--- src/rtl/vector_control_sequencer.sv ---
// +--------------------------------------------------------------------------+
// | vector_control_sequencer: registered pipeline control with multi-beat    |
// | vector expansion. Optional tail masking via `VEC_TAIL_MASK_EN.           |
// | Rev 1.0                                                                  |
// +--------------------------------------------------------------------------+
`default_nettype none

module vector_control_sequencer #(
  parameter int OPCODE_W  = 6,
  parameter int FUNC_W    = 3,
  parameter int REG_W     = 5,
  parameter int PC_REG    = 15,
  parameter int LANES     = 4,
  parameter int VEC_ELEMS = 16,
  localparam int BEATS    = VEC_ELEMS / LANES,
  localparam int BW       = (BEATS > 1) ? $clog2(BEATS) : 1,
  localparam int VLW      = $clog2(VEC_ELEMS + 1)
) (
  input  logic                clk,
  input  logic                rst,
  input  logic                in_valid,
  output logic                in_ready,
  input  logic [OPCODE_W-1:0] Opcode,
  input  logic [FUNC_W-1:0]   Func,
  input  logic [REG_W-1:0]    Rd,
`ifdef VEC_TAIL_MASK_EN
  input  logic [VLW-1:0]      vlen,
`endif
  input  logic                stall,
  input  logic                flush,
  output logic                out_valid,
  output logic                RegWrite,
  output logic                RegWriteV,
  output logic                MemWrite,
  output logic                MemtoReg,
  output logic                ALUSrc,
  output logic                Branch,
  output logic                PCSrc,
  output logic [FUNC_W-1:0]   ALUControl,
  output logic [BW-1:0]       BeatIdx,
  output logic                LastBeat,
  output logic [LANES-1:0]    LaneMask,
  output logic                busy
);

  typedef enum logic [0:0] {
    IDLE = 1'b0,
    VSEQ = 1'b1
  } state_t;

  state_t             state_q;
  logic [BW-1:0]      beat_q;
  logic [BW-1:0]      last_q;
  logic [VLW-1:0]     vlen_q;
  logic               out_valid_q;
  logic               reg_write_q;
  logic               reg_write_v_q;
  logic               mem_write_q;
  logic               mem_to_reg_q;
  logic               alu_src_q;
  logic               branch_q;
  logic               pc_src_q;
  logic [FUNC_W-1:0]  alu_ctrl_q;
  logic [BW-1:0]      beat_idx_q;
  logic               last_beat_q;
  logic [LANES-1:0]   lane_mask_q;
  logic               busy_q;

  logic               rw_d;
  logic               rwv_d;
  logic               mw_d;
  logic               m2r_d;
  logic               alusrc_d;
  logic               br_d;
  logic               pcsrc_d;
  logic               vec_d;
  logic [FUNC_W-1:0]  alu_d;
  logic [VLW-1:0]     vlen_d;
  logic [BW-1:0]      last_d;
  logic [BW-1:0]      beat_d;
  logic               accept;
  logic               unused_opcode;

  function automatic logic [LANES-1:0] lane_mask(input int beat, input int len);
    logic [LANES-1:0] m;
    for (int l = 0; l < LANES; l++) begin
      m[l] = ((beat * LANES) + l) < len;
    end
    return m;
  endfunction

  function automatic logic [BW-1:0] last_beat_of(input int len);
    return BW'((len - 1) / LANES);
  endfunction

  always_comb begin
    rw_d     = 1'b0;
    rwv_d    = 1'b0;
    mw_d     = 1'b0;
    m2r_d    = 1'b0;
    alusrc_d = 1'b0;
    br_d     = 1'b0;
    vec_d    = 1'b0;
    alu_d    = '0;
    case (Opcode[5:4])
      2'b00: begin
        rw_d  = 1'b1;
        alu_d = Func;
      end
      2'b01: begin
        alusrc_d = 1'b1;
        if (!Opcode[0]) begin
          rw_d  = 1'b1;
          m2r_d = 1'b1;
        end else begin
          mw_d = 1'b1;
        end
      end
      2'b10: begin
        br_d  = 1'b1;
        alu_d = FUNC_W'(1);
      end
      default: begin
        vec_d = 1'b1;
        if (!Opcode[0]) begin
          rwv_d = 1'b1;
          alu_d = Func;
        end else begin
          mw_d     = 1'b1;
          alusrc_d = 1'b1;
        end
      end
    endcase
  end

  assign pcsrc_d       = br_d | (rw_d & (Rd == REG_W'(PC_REG)));
  assign unused_opcode = ^Opcode;

  // Out-of-range vector lengths fall back to a full vector.
`ifdef VEC_TAIL_MASK_EN
  always_comb begin
    vlen_d = vlen;
    if ((vlen == '0) || (int'(vlen) > VEC_ELEMS)) begin
      vlen_d = VLW'(VEC_ELEMS);
    end
  end
`else
  assign vlen_d = VLW'(VEC_ELEMS);
`endif

  assign last_d   = vec_d ? last_beat_of(int'(vlen_d)) : '0;
  assign beat_d   = beat_q + BW'(1);
  assign in_ready = !stall && (rst || (state_q == IDLE) || (beat_q == last_q));
  assign accept   = in_valid && in_ready && !flush && !rst;

  always_ff @(posedge clk) begin
    if (rst) begin
      state_q       <= IDLE;
      beat_q        <= '0;
      last_q        <= '0;
      vlen_q        <= '0;
      out_valid_q   <= 1'b0;
      reg_write_q   <= 1'b0;
      reg_write_v_q <= 1'b0;
      mem_write_q   <= 1'b0;
      mem_to_reg_q  <= 1'b0;
      alu_src_q     <= 1'b0;
      branch_q      <= 1'b0;
      pc_src_q      <= 1'b0;
      alu_ctrl_q    <= '0;
      beat_idx_q    <= '0;
      last_beat_q   <= 1'b0;
      lane_mask_q   <= '0;
      busy_q        <= 1'b0;
    end else if (flush) begin
      state_q     <= IDLE;
      beat_q      <= '0;
      out_valid_q <= 1'b0;
      busy_q      <= 1'b0;
    end else if (!stall) begin
      if (accept) begin
        out_valid_q   <= 1'b1;
        reg_write_q   <= rw_d;
        reg_write_v_q <= rwv_d;
        mem_write_q   <= mw_d;
        mem_to_reg_q  <= m2r_d;
        alu_src_q     <= alusrc_d;
        branch_q      <= br_d;
        pc_src_q      <= pcsrc_d;
        alu_ctrl_q    <= alu_d;
        beat_q        <= '0;
        beat_idx_q    <= '0;
        last_q        <= last_d;
        last_beat_q   <= (last_d == '0);
        lane_mask_q   <= vec_d ? lane_mask(0, int'(vlen_d)) : '1;
        if (vec_d) begin
          vlen_q <= vlen_d;
        end
        // A single-beat vector op issues like a scalar and never enters VSEQ.
        if (last_d != '0) begin
          state_q <= VSEQ;
          busy_q  <= 1'b1;
        end else begin
          state_q <= IDLE;
          busy_q  <= 1'b0;
        end
      end else if ((state_q == VSEQ) && (beat_q != last_q)) begin
        out_valid_q <= 1'b1;
        beat_q      <= beat_d;
        beat_idx_q  <= beat_d;
        last_beat_q <= (beat_d == last_q);
        lane_mask_q <= lane_mask(int'(beat_d), int'(vlen_q));
      end else begin
        state_q     <= IDLE;
        beat_q      <= '0;
        out_valid_q <= 1'b0;
        busy_q      <= 1'b0;
      end
    end
  end

  assign out_valid  = out_valid_q;
  assign RegWrite   = reg_write_q;
  assign RegWriteV  = reg_write_v_q;
  assign MemWrite   = mem_write_q;
  assign MemtoReg   = mem_to_reg_q;
  assign ALUSrc     = alu_src_q;
  assign Branch     = branch_q;
  assign PCSrc      = pc_src_q;
  assign ALUControl = alu_ctrl_q;
  assign BeatIdx    = beat_idx_q;
  assign LastBeat   = last_beat_q;
  assign LaneMask   = lane_mask_q;
  assign busy       = busy_q;

endmodule

`default_nettype wire

--- config.mk ---
export PLATFORM = asap7
export DESIGN_NAME = vector_control_sequencer
export DESIGN_NICKNAME = d
export VERILOG_FILES = /design/src/rtl/vector_control_sequencer.sv
export SDC_FILE = /design/constraint.sdc
export NUM_CORES = 1
export LEC_CHECK = 0
export BUFFER_PORTS_ARGS = -buffer_cell BUFx4_ASAP7_75t_R
export CAP_MARGIN = 30
export CORE_MARGIN = 1.2
export CORE_UTILIZATION = 31
export CORNER = WC
export DETAILED_ROUTE_END_ITERATION = 7
export MAX_ROUTING_LAYER = M5
export PLACE_DENSITY = 0.52
export SETUP_SLACK_MARGIN = 15.0
export SKIP_CTS_REPAIR_TIMING = 1
export SYNTH_ARGS = -nofsm -noshare
export SYNTH_HDL_FRONTEND = slang
export SYNTH_SLANG_ARGS = --single-unit
export TNS_END_PERCENT = 20
--- constraint.sdc ---
# times in ps, capacitances in fF
create_clock -name clk -period 630 [get_ports clk]
set_input_delay 94.5 -clock clk [delete_from_list [all_inputs] [get_ports clk]]
set_output_delay 94.5 -clock clk [all_outputs]
set_load 5 [all_outputs]
==> results.sh, run 1 <==
export IMPL_status="complete, no violations"
export IMPL_ys_top_cells_by_area="DFFHQNx1 32%, OA211x2 6.5%, INVx1 5.8%"
export IMPL_power_total_uw=54.7
export IMPL_fin_area_sq_um=21.7
export IMPL_yosys_warnings=1
export IMPL_cp_arrival_ps=456
export IMPL_skew_ps=5.53
export IMPL_ys_seq_area_frac=0.323
export IMPL_grt_overflow=0
export IMPL_firstDrtPassIters=2
export IMPL_path_max_fanout=16
export IMPL_cts_sinks=20
export IMPL_synth_distinct_cells=29
export IMPL_ys_ff_latch=20
export IMPL_timing_setup_tns_ps=0
export IMPL_wl_m4_um=21
export IMPL_clock_root_buffer="BUFx2"
export IMPL_cts_tree="built"
export IMPL_irDropWorstVdd_v=0.000520
export IMPL_wl_m3_um=166
export IMPL_maxCapViolations=0
export IMPL_wl_per_cell_um=1.62
export IMPL_crit_slowest_cell="DFFHQNx1"
export IMPL_placed_area_sq_um=21.4
export IMPL_fin_cells=225
export IMPL_leakagePower_uw=0.304
export IMPL_finalCritPeriodShare=0.873
export IMPL_drcViolationCount=0
export IMPL_min_period_ps=550
export IMPL_start_kind="flop"
export IMPL_dp_hpwl_um=287
export IMPL_ios=39
export IMPL_max_freq_mhz=1820
export IMPL_async_flop_share=0
export IMPL_n_antenna_cell=0
export IMPL_gp_congestion=0.544
export IMPL_yosys_area_top_type_share=0.323
export IMPL_wl_m2_um=160
export IMPL_clock_latency_ps=69
export IMPL_layout_commonest_cell="BUFx4"
export IMPL_vias=1283
export IMPL_maxSlewHeadroom=0.568
export IMPL_ctsHtreeMaxLevel=1
export IMPL_hold_violations=0
export IMPL_grt_max_degree=18
export IMPL_path_cells="OR3x1 -> AO31x2 -> INVx2 -> BUFx4"
export IMPL_synth_cell_area_sq_um=18.1
export IMPL_p_per_area_nw_per_um2=2530
export IMPL_crit_type="reg -> out"
export IMPL_grtUsageTotal=0.0622
export IMPL_clk_path_buf_depth=2
export IMPL_area_delta_synth_final_pct=19.9
export IMPL_synth_nets=172
export IMPL_vias_per_cell=5.70
export IMPL_yosys_area_top_type="DFFHQNx1"
export IMPL_io_buffers=35
export IMPL_syn_instance_count=153
export IMPL_grt_pass1_wl_um=620
export IMPL_routed_wl_um=365
export IMPL_most_common_layout_cells="35 x BUFx4, 24 x INVx1, 20 x DFFHQNx1"
export IMPL_start_util=0.328
export IMPL_fp_dieH_um=10.0
export IMPL_drtIter0Drc=24
export IMPL_slew_violations=0
export IMPL_dieArea_sq_um=101
export IMPL_ant_nets=0
export IMPL_row_count=27
export IMPL_cts_buffers=3
export IMPL_endpoint_kind="output port"
export IMPL_grt_pass1_vias=1343
export IMPL_clk_pin_slew_ps=54
export IMPL_rsz0062_at_grt="no"
export IMPL_worst_slew_pin_slew_ps=138
export IMPL_placed_cells=222
export IMPL_synth_main_ff_cell="DFFHQNx1"
export IMPL_layout_drive_gt1_share=0.398
export IMPL_slowest_delay_ps=139
export IMPL_core_area_sq_um=55.1
export IMPL_setup_violations=0
export IMPL_avgSynthCellArea_sq_um=0.118
export IMPL_hp_class="in -> reg"
export IMPL_fp_dieW_um=10.0
export IMPL_nNetsFinal=192
export IMPL_cp_required_ps=536
cell usage after synthesis (all sizes together) (3+ instances only):
cell type  number
INV            27
NOR2            6
OR5             3
AND2            5
BUF            20
OA21            5
AO32            3
NAND2          10
AOI21           8
DFFHQN         20
OA211          10
OR2             3
OR3             3
AO21           10
AOI211          3
OR4             3
AND3            4
area by class of cell:
| cell class | count | area [sq um] |
|---|---|---|
| clock buffer | 3 | 0.219 |
| sequential | 20 | 5.83 |
| multi-input combinational | 86 | 9.23 |
| fill | 280 | 33.5 |
| timing repair buffer | 35 | 3.57 |
| inverter | 27 | 1.22 |
| tap | 54 | 1.57 |
cell families (layout without fill, tap and decap cells):
| group | count (synthesis) | after routing | synth area share |
|---|---|---|---|
| AOI/OAI and AO/OA | 43 | 43 | 0.280 |
| DFF | 20 | 20 | 0.323 |
| and+or+nand+nor | 41 | 41 | 0.213 |
| buffers and inverters | 47 | 65 | 0.166 |
| xor gates and xnor gates | 2 | 2 | 0.0178 |
report_power, final:
part	switching, uW	internal, uW
Sequential	0.376	30.1
Combinational	6.11	4.98
Clock	8.98	3.87
registers in the layout (all words and copies together), names as in the netlist:
signal / flops
last_q: 1
busy: 1
RegWriteV: 1
vlen_q: 1
PCSrc: 1
out_valid: 1
beat_q: 2
RegWrite: 1
MemWrite: 1
Branch: 1
ALUControl: 3
LastBeat: 1
ALUSrc: 1
MemtoReg: 1
LaneMask: 1
BeatIdx: 2
through the flow:
| stage | worst slack (ps) | util | hold WS [ps] |
|---|---|---|---|
| finish | 79.9 | 0.393 | 66.8 |
| global route | 61.1 | 0.393 | 64.3 |
| CTS | 79.2 | 0.393 | 64.5 |
| detailed placement | 166 | 0.389 | 80.7 |
| global placement | 170 | 0.389 | 80.1 |
| floorplan | 243 | - | 76.7 |
routing by layer:
metal,part of all wire,vias to the layer above,global-route usage
M1,-,542,-
M2,0.44,666,0.108
M3,0.45,59,0.0892
M4,0.058,16,0.0175
M5,0.044,0,0.0190
M6,0,0,-
M7,0,-,-
worst max-delay path: cells and delay by family (launching register included):
| kind | cells | cell delay (ps) |
|---|---|---|
| DFF | 1 | 139 |
| buffers and inverters | 2 | 115 |
| and+or+nand+nor | 1 | 81 |
| AOI/OAI and AO/OA | 1 | 48 |
final timing paths:
kind	from	to	slack, ps	depth (start not counted)
worst max register to register	beat_q[0]$_SDFFE_PP0N_	PCSrc$_SDFFE_PP0P_	172	5
worst min-delay path	rst	last_q[0]$_SDFFE_PP0P_	67	2
worst max-delay path	beat_q[0]$_SDFFE_PP0N_	in_ready	80	4
worst min register to register	vlen_q[4]$_SDFFE_PP0P_	vlen_q[4]$_SDFFE_PP0P_	81	1
Note: power is estimated with default switching activity, not from simulation.
==> run 2: changes to the inputs <==
--- a/config.mk
+++ b/config.mk
@@ -5,14 +5,15 @@
 export SDC_FILE = /design/constraint.sdc
 export NUM_CORES = 1
 export LEC_CHECK = 0
+export ABC_CLOCK_PERIOD_IN_PS = 630
 export BUFFER_PORTS_ARGS = -buffer_cell BUFx4_ASAP7_75t_R
 export CAP_MARGIN = 30
 export CORE_MARGIN = 1.2
-export CORE_UTILIZATION = 31
+export CORE_UTILIZATION = 44
 export CORNER = WC
 export DETAILED_ROUTE_END_ITERATION = 7
 export MAX_ROUTING_LAYER = M5
-export PLACE_DENSITY = 0.52
+export PLACE_DENSITY = 0.69
 export SETUP_SLACK_MARGIN = 15.0
 export SKIP_CTS_REPAIR_TIMING = 1
 export SYNTH_ARGS = -nofsm -noshare
==> results.sh, run 2 (same netlist as run 1, synthesis figures left out) <==
export IMPL_ctsHtreeMaxLevel=1
export IMPL_clock_root_buffer="BUFx2"
export IMPL_ant_nets=0
export IMPL_gp_congestion=0.531
export IMPL_hp_class="in -> reg"
export IMPL_clock_latency_ps=67
export IMPL_slew_violations=0
export IMPL_layout_commonest_cell="BUFx4"
export IMPL_dp_slack_ps=173
export IMPL_dieArea_sq_um=77.6
export IMPL_p_per_area_nw_per_um2=2540
export IMPL_p_switching_uw=15.1
export IMPL_irDropWorstVdd_v=0.000869
export IMPL_cp_required_ps=536
export IMPL_worst_slew_pin_slew_ps=132
export IMPL_vias=1342
export IMPL_status="complete, no violations"
export IMPL_cts_sinks=20
export IMPL_n_antenna_cell=0
export IMPL_most_common_layout_cells="35 x BUFx4, 24 x INVx1, 20 x DFFHQNx1"
export IMPL_wl_per_cell_um=1.56
export IMPL_power_internal_uw=39.0
export IMPL_cts_tree="built"
export IMPL_skew_ps=5.24
export IMPL_start_kind="flop"
export IMPL_finalCritPeriodShare=0.861
export IMPL_grtUsageTotal=0.0756
export IMPL_area_delta_synth_final_pct=18.6
export IMPL_endpoint_kind="output port"
export IMPL_io_buffers=35
export IMPL_sw_frac_of_total=0.278
export IMPL_path_cells="OR3x1 -> AO31x2 -> INVx2 -> BUFx4"
export IMPL_cp_arrival_ps=448
export IMPL_clk_path_buf_depth=2
export IMPL_routed_wl_um=339
export IMPL_grt_max_degree=18
export IMPL_leakagePower_uw=0.304
export IMPL_drcViolationCount=0
export IMPL_crit_type="reg -> out"
export IMPL_fp_dieH_um=8.81
export IMPL_grt_overflow=0
export IMPL_ios=39
export IMPL_core_area_sq_um=39.2
export IMPL_grt_pass1_vias=1291
export IMPL_setup_ws_ps=87.5
export IMPL_largest_register_ffs=3
export IMPL_timing_setup_tns_ps=0
export IMPL_fin_area_sq_um=21.4
export IMPL_path_buf_inv=2
export IMPL_dp_hpwl_um=273
export IMPL_max_freq_mhz=1840
export IMPL_drtIter0Drc=15
export IMPL_start_util=0.460
export IMPL_min_period_ps=543
export IMPL_rsz0062_at_grt="no"
export IMPL_placed_area_sq_um=21.2
export IMPL_clk_pin_slew_ps=52
export IMPL_path_max_fanout=16
export IMPL_layout_drive_gt1_share=0.398
export IMPL_firstDrtPassIters=2
export IMPL_maxSlewHeadroom=0.587
export IMPL_setup_violations=0
export IMPL_slowest_delay_ps=136
export IMPL_nNetsFinal=192
export IMPL_p_clk_frac=0.230
export IMPL_cts_buffers=3
export IMPL_fp_dieW_um=8.81
export IMPL_hold_violations=0
export IMPL_fillers=225
export IMPL_row_count=23
export IMPL_p_comb_frac=0.208
export IMPL_maxCapViolations=0
export IMPL_crit_slowest_cell="DFFHQNx1"
export IMPL_path_delay_family="flip-flops"
export IMPL_p_seq_frac=0.562
export IMPL_vias_per_cell=6.18
export IMPL_grt_pass1_wl_um=579
[run 2: worst register-to-register path, delay by kind of cell (launching register included)]
kind	cells	stage delay (ps)
AO/OA/AOI/OAI	2	116
AND/OR/NAND/NOR	2	133
flip-flops	1	136
buffers and inverters	1	43
[run 2: per-stage QoR]
stage	hold slack [ps]	cells	utilization	total power, uW
floorplan	76.7	153	-	40.2
global placement	79.9	214	0.540	43.2
detailed placement	80.3	214	0.540	43.3
CTS	68.6	217	0.546	54.8
global route	65.0	217	0.546	56.5
finish	70.3	217	0.546	54.4
[run 2: worst paths after layout]
path	depth (start not counted)	to	slack, ps	from
max	4	in_ready	87	beat_q[0]$_SDFFE_PP0N_
min	2	last_q[0]$_SDFFE_PP0P_	70	rst
max reg2reg	5	ALUSrc$_SDFFE_PP0P_	187	beat_q[0]$_SDFFE_PP0N_
min reg2reg	1	vlen_q[4]$_SDFFE_PP0P_	79	vlen_q[4]$_SDFFE_PP0P_
[run 2: layout make-up]
| type | instances | area, sq um | share of cell area |
|---|---|---|---|
| clock buffers | 3 | 0.219 | 0.0102 |
| inverters | 27 | 1.22 | 0.0572 |
| multi-input cells | 86 | 9.23 | 0.431 |
| flip-flops and latches | 20 | 5.83 | 0.272 |
| well taps | 46 | 1.34 | 0.0626 |
| repair buffers | 35 | 3.57 | 0.167 |
[run 2: metal layers]
layer / global-route usage / wire (um) / vias to the layer above
M1: - / - / 542
M2: 0.123 / 127 / 683
M3: 0.112 / 158 / 90
M4: 0.0197 / 31 / 27
M5: 0.0283 / 22 / 0
M6: - / 0 / 0
M7: - / 0 / -
[run 2: power by group through the flow]
stage | Sequential, uW | Clock, uW | Combinational (uW)
floorplan | 31.7 | 0 | 8.44
global placement | 31.9 | 0 | 11.3
detailed placement | 31.9 | 0 | 11.4
CTS | 30.6 | 12.8 | 11.4
global route | 30.6 | 13.9 | 12.0
finish | 30.6 | 12.5 | 11.3
==> run 3: changes to the inputs <==
--- a/config.mk
+++ b/config.mk
@@ -8,15 +8,16 @@
 export ABC_CLOCK_PERIOD_IN_PS = 630
 export BUFFER_PORTS_ARGS = -buffer_cell BUFx4_ASAP7_75t_R
 export CAP_MARGIN = 30
+export CELL_PAD_IN_SITES_DETAIL_PLACEMENT = 0
+export CELL_PAD_IN_SITES_GLOBAL_PLACEMENT = 1
 export CORE_MARGIN = 1.2
-export CORE_UTILIZATION = 44
+export CORE_UTILIZATION = 43
 export CORNER = WC
 export DETAILED_ROUTE_END_ITERATION = 7
 export MAX_ROUTING_LAYER = M5
-export PLACE_DENSITY = 0.69
+export PLACE_DENSITY = 0.85
 export SETUP_SLACK_MARGIN = 15.0
 export SKIP_CTS_REPAIR_TIMING = 1
 export SYNTH_ARGS = -nofsm -noshare
 export SYNTH_HDL_FRONTEND = slang
 export SYNTH_SLANG_ARGS = --single-unit
-export TNS_END_PERCENT = 20
==> results.sh, run 3 (same netlist as run 1, synthesis figures left out) <==
export IMPL_status="complete, no violations"
export IMPL_start_util=0.453
export IMPL_finalCritPeriodShare=0.868
export IMPL_leakagePower_uw=0.306
export IMPL_path_max_fanout=16
export IMPL_worst_slew_pin_slew_ps=132
export IMPL_most_common_layout_cells="35 x BUFx4, 24 x INVx1, 20 x DFFHQNx1"
export IMPL_vias_per_cell=5.96
export IMPL_fillers=250
export IMPL_vias=1299
export IMPL_wl_m4_um=30
export IMPL_top_layer="M5"
export IMPL_n_antenna_cell=0
export IMPL_cts_sinks=20
export IMPL_cp_required_ps=536
export IMPL_dp_hpwl_um=271
export IMPL_wl_m2_um=131
export IMPL_drcViolationCount=0
export IMPL_endpoint_kind="output port"
export IMPL_nNetsFinal=192
export IMPL_row_count=23
export IMPL_start_kind="flop"
export IMPL_clk_path_buf_depth=2
export IMPL_hold_violations=0
export IMPL_maxCapViolations=0
export IMPL_setup_violations=0
export IMPL_cts_tree="built"
export IMPL_hp_class="in -> reg"
export IMPL_layout_commonest_cell="BUFx4"
export IMPL_core_area_sq_um=39.9
export IMPL_ant_nets=0
export IMPL_dieArea_sq_um=78.9
export IMPL_layout_drive_gt1_share=0.401
export IMPL_max_freq_mhz=1830
export IMPL_crit_type="reg -> out"
export IMPL_clock_latency_ps=69
export IMPL_grt_pass1_wl_um=554
export IMPL_clock_root_buffer="BUFx2"
export IMPL_fp_dieH_um=8.88
export IMPL_firstDrtPassIters=2
export IMPL_grt_overflow=0
export IMPL_wl_per_cell_um=1.59
export IMPL_timing_setup_tns_ps=0
export IMPL_grt_max_degree=18
export IMPL_largest_register_ffs=3
export IMPL_clk_pin_slew_ps=57
export IMPL_cp_arrival_ps=452
export IMPL_slew_violations=0
export IMPL_gp_congestion=0.534
export IMPL_irDropWorstVdd_v=0.000888
export IMPL_maxSlewHeadroom=0.586
export IMPL_p_per_area_nw_per_um2=2670
export IMPL_routed_wl_um=346
export IMPL_wl_m3_um=170
export IMPL_ios=39
export IMPL_power_total_uw=57.5
export IMPL_grtUsageTotal=0.0708
export IMPL_fp_dieW_um=8.88
export IMPL_min_period_ps=547
export IMPL_drtIter0Drc=45
export IMPL_grt_pass1_vias=1324
export IMPL_cts_buffers=3
export IMPL_rsz0062_at_grt="no"
export IMPL_io_buffers=35
export IMPL_skew_ps=4.79
export IMPL_area_delta_synth_final_pct=19.2
export IMPL_ctsHtreeMaxLevel=1
[run 3: cell types whose count changed in the layout (fill, tap and decap cells not counted)]
cell,before,now
BUFx4f,0,1
[run 3: per-stage QoR]
stage / instances / area, sq um / worst slack [ps] / hold slack (ps) / util
6_report: 218 / 21.5 / 83.1 / 63.9 / 0.540
5_1_grt: 218 / 21.5 / 63.9 / 63.6 / 0.540
4_1_cts: 218 / 21.5 / 83.2 / 63.4 / 0.540
3_5_place_dp: 214 / 21.2 / 172 / 80.4 / 0.531
3_3_place_gp: 214 / 21.2 / 173 / 79.9 / 0.531
2_1_floorplan: 153 / 18.1 / 243 / 76.7 / -
[run 3: final timing paths]
| kind | cells after the start | start | slack [ps] | to |
|---|---|---|---|---|
| max | 4 | beat_q[0]$_SDFFE_PP0N_ | 83 | in_ready |
| max reg2reg | 5 | beat_q[0]$_SDFFE_PP0N_ | 182 | PCSrc$_SDFFE_PP0P_ |
| min | 2 | rst | 64 | RegWriteV$_SDFFE_PP0P_ |
| min reg2reg | 1 | vlen_q[4]$_SDFFE_PP0P_ | 81 | vlen_q[4]$_SDFFE_PP0P_ |
[run 3: layer usage]
metal,track usage,vias up
M5,0.0213,0
M2,0.102,676
M1,-,543
M3,0.117,64
M4,0.0236,16
M7,-,-
M6,-,0
[run 3: power by group]
part / switching (uW) / internal, uW
logic: 6.11 / 4.98
clock network: 9.48 / 6.09
registers: 0.374 / 30.1
total: 16.0 / 41.2
[run 3: final cells by class]
type | instances | area, sq um | area share
timing repair buffer | 35 | 3.57 | 0.166
multi-input combinational | 86 | 9.23 | 0.429
sequential | 20 | 5.83 | 0.271
clock buffer | 4 | 0.335 | 0.0156
tap | 46 | 1.34 | 0.0623
inverter | 27 | 1.22 | 0.0569
[run 3: critical path: stages, from the launching register on]
cell	delay, ps
DFFHQNx1	137
OR3x1	80
AO31x2	48
INVx2	47
BUFx4	65
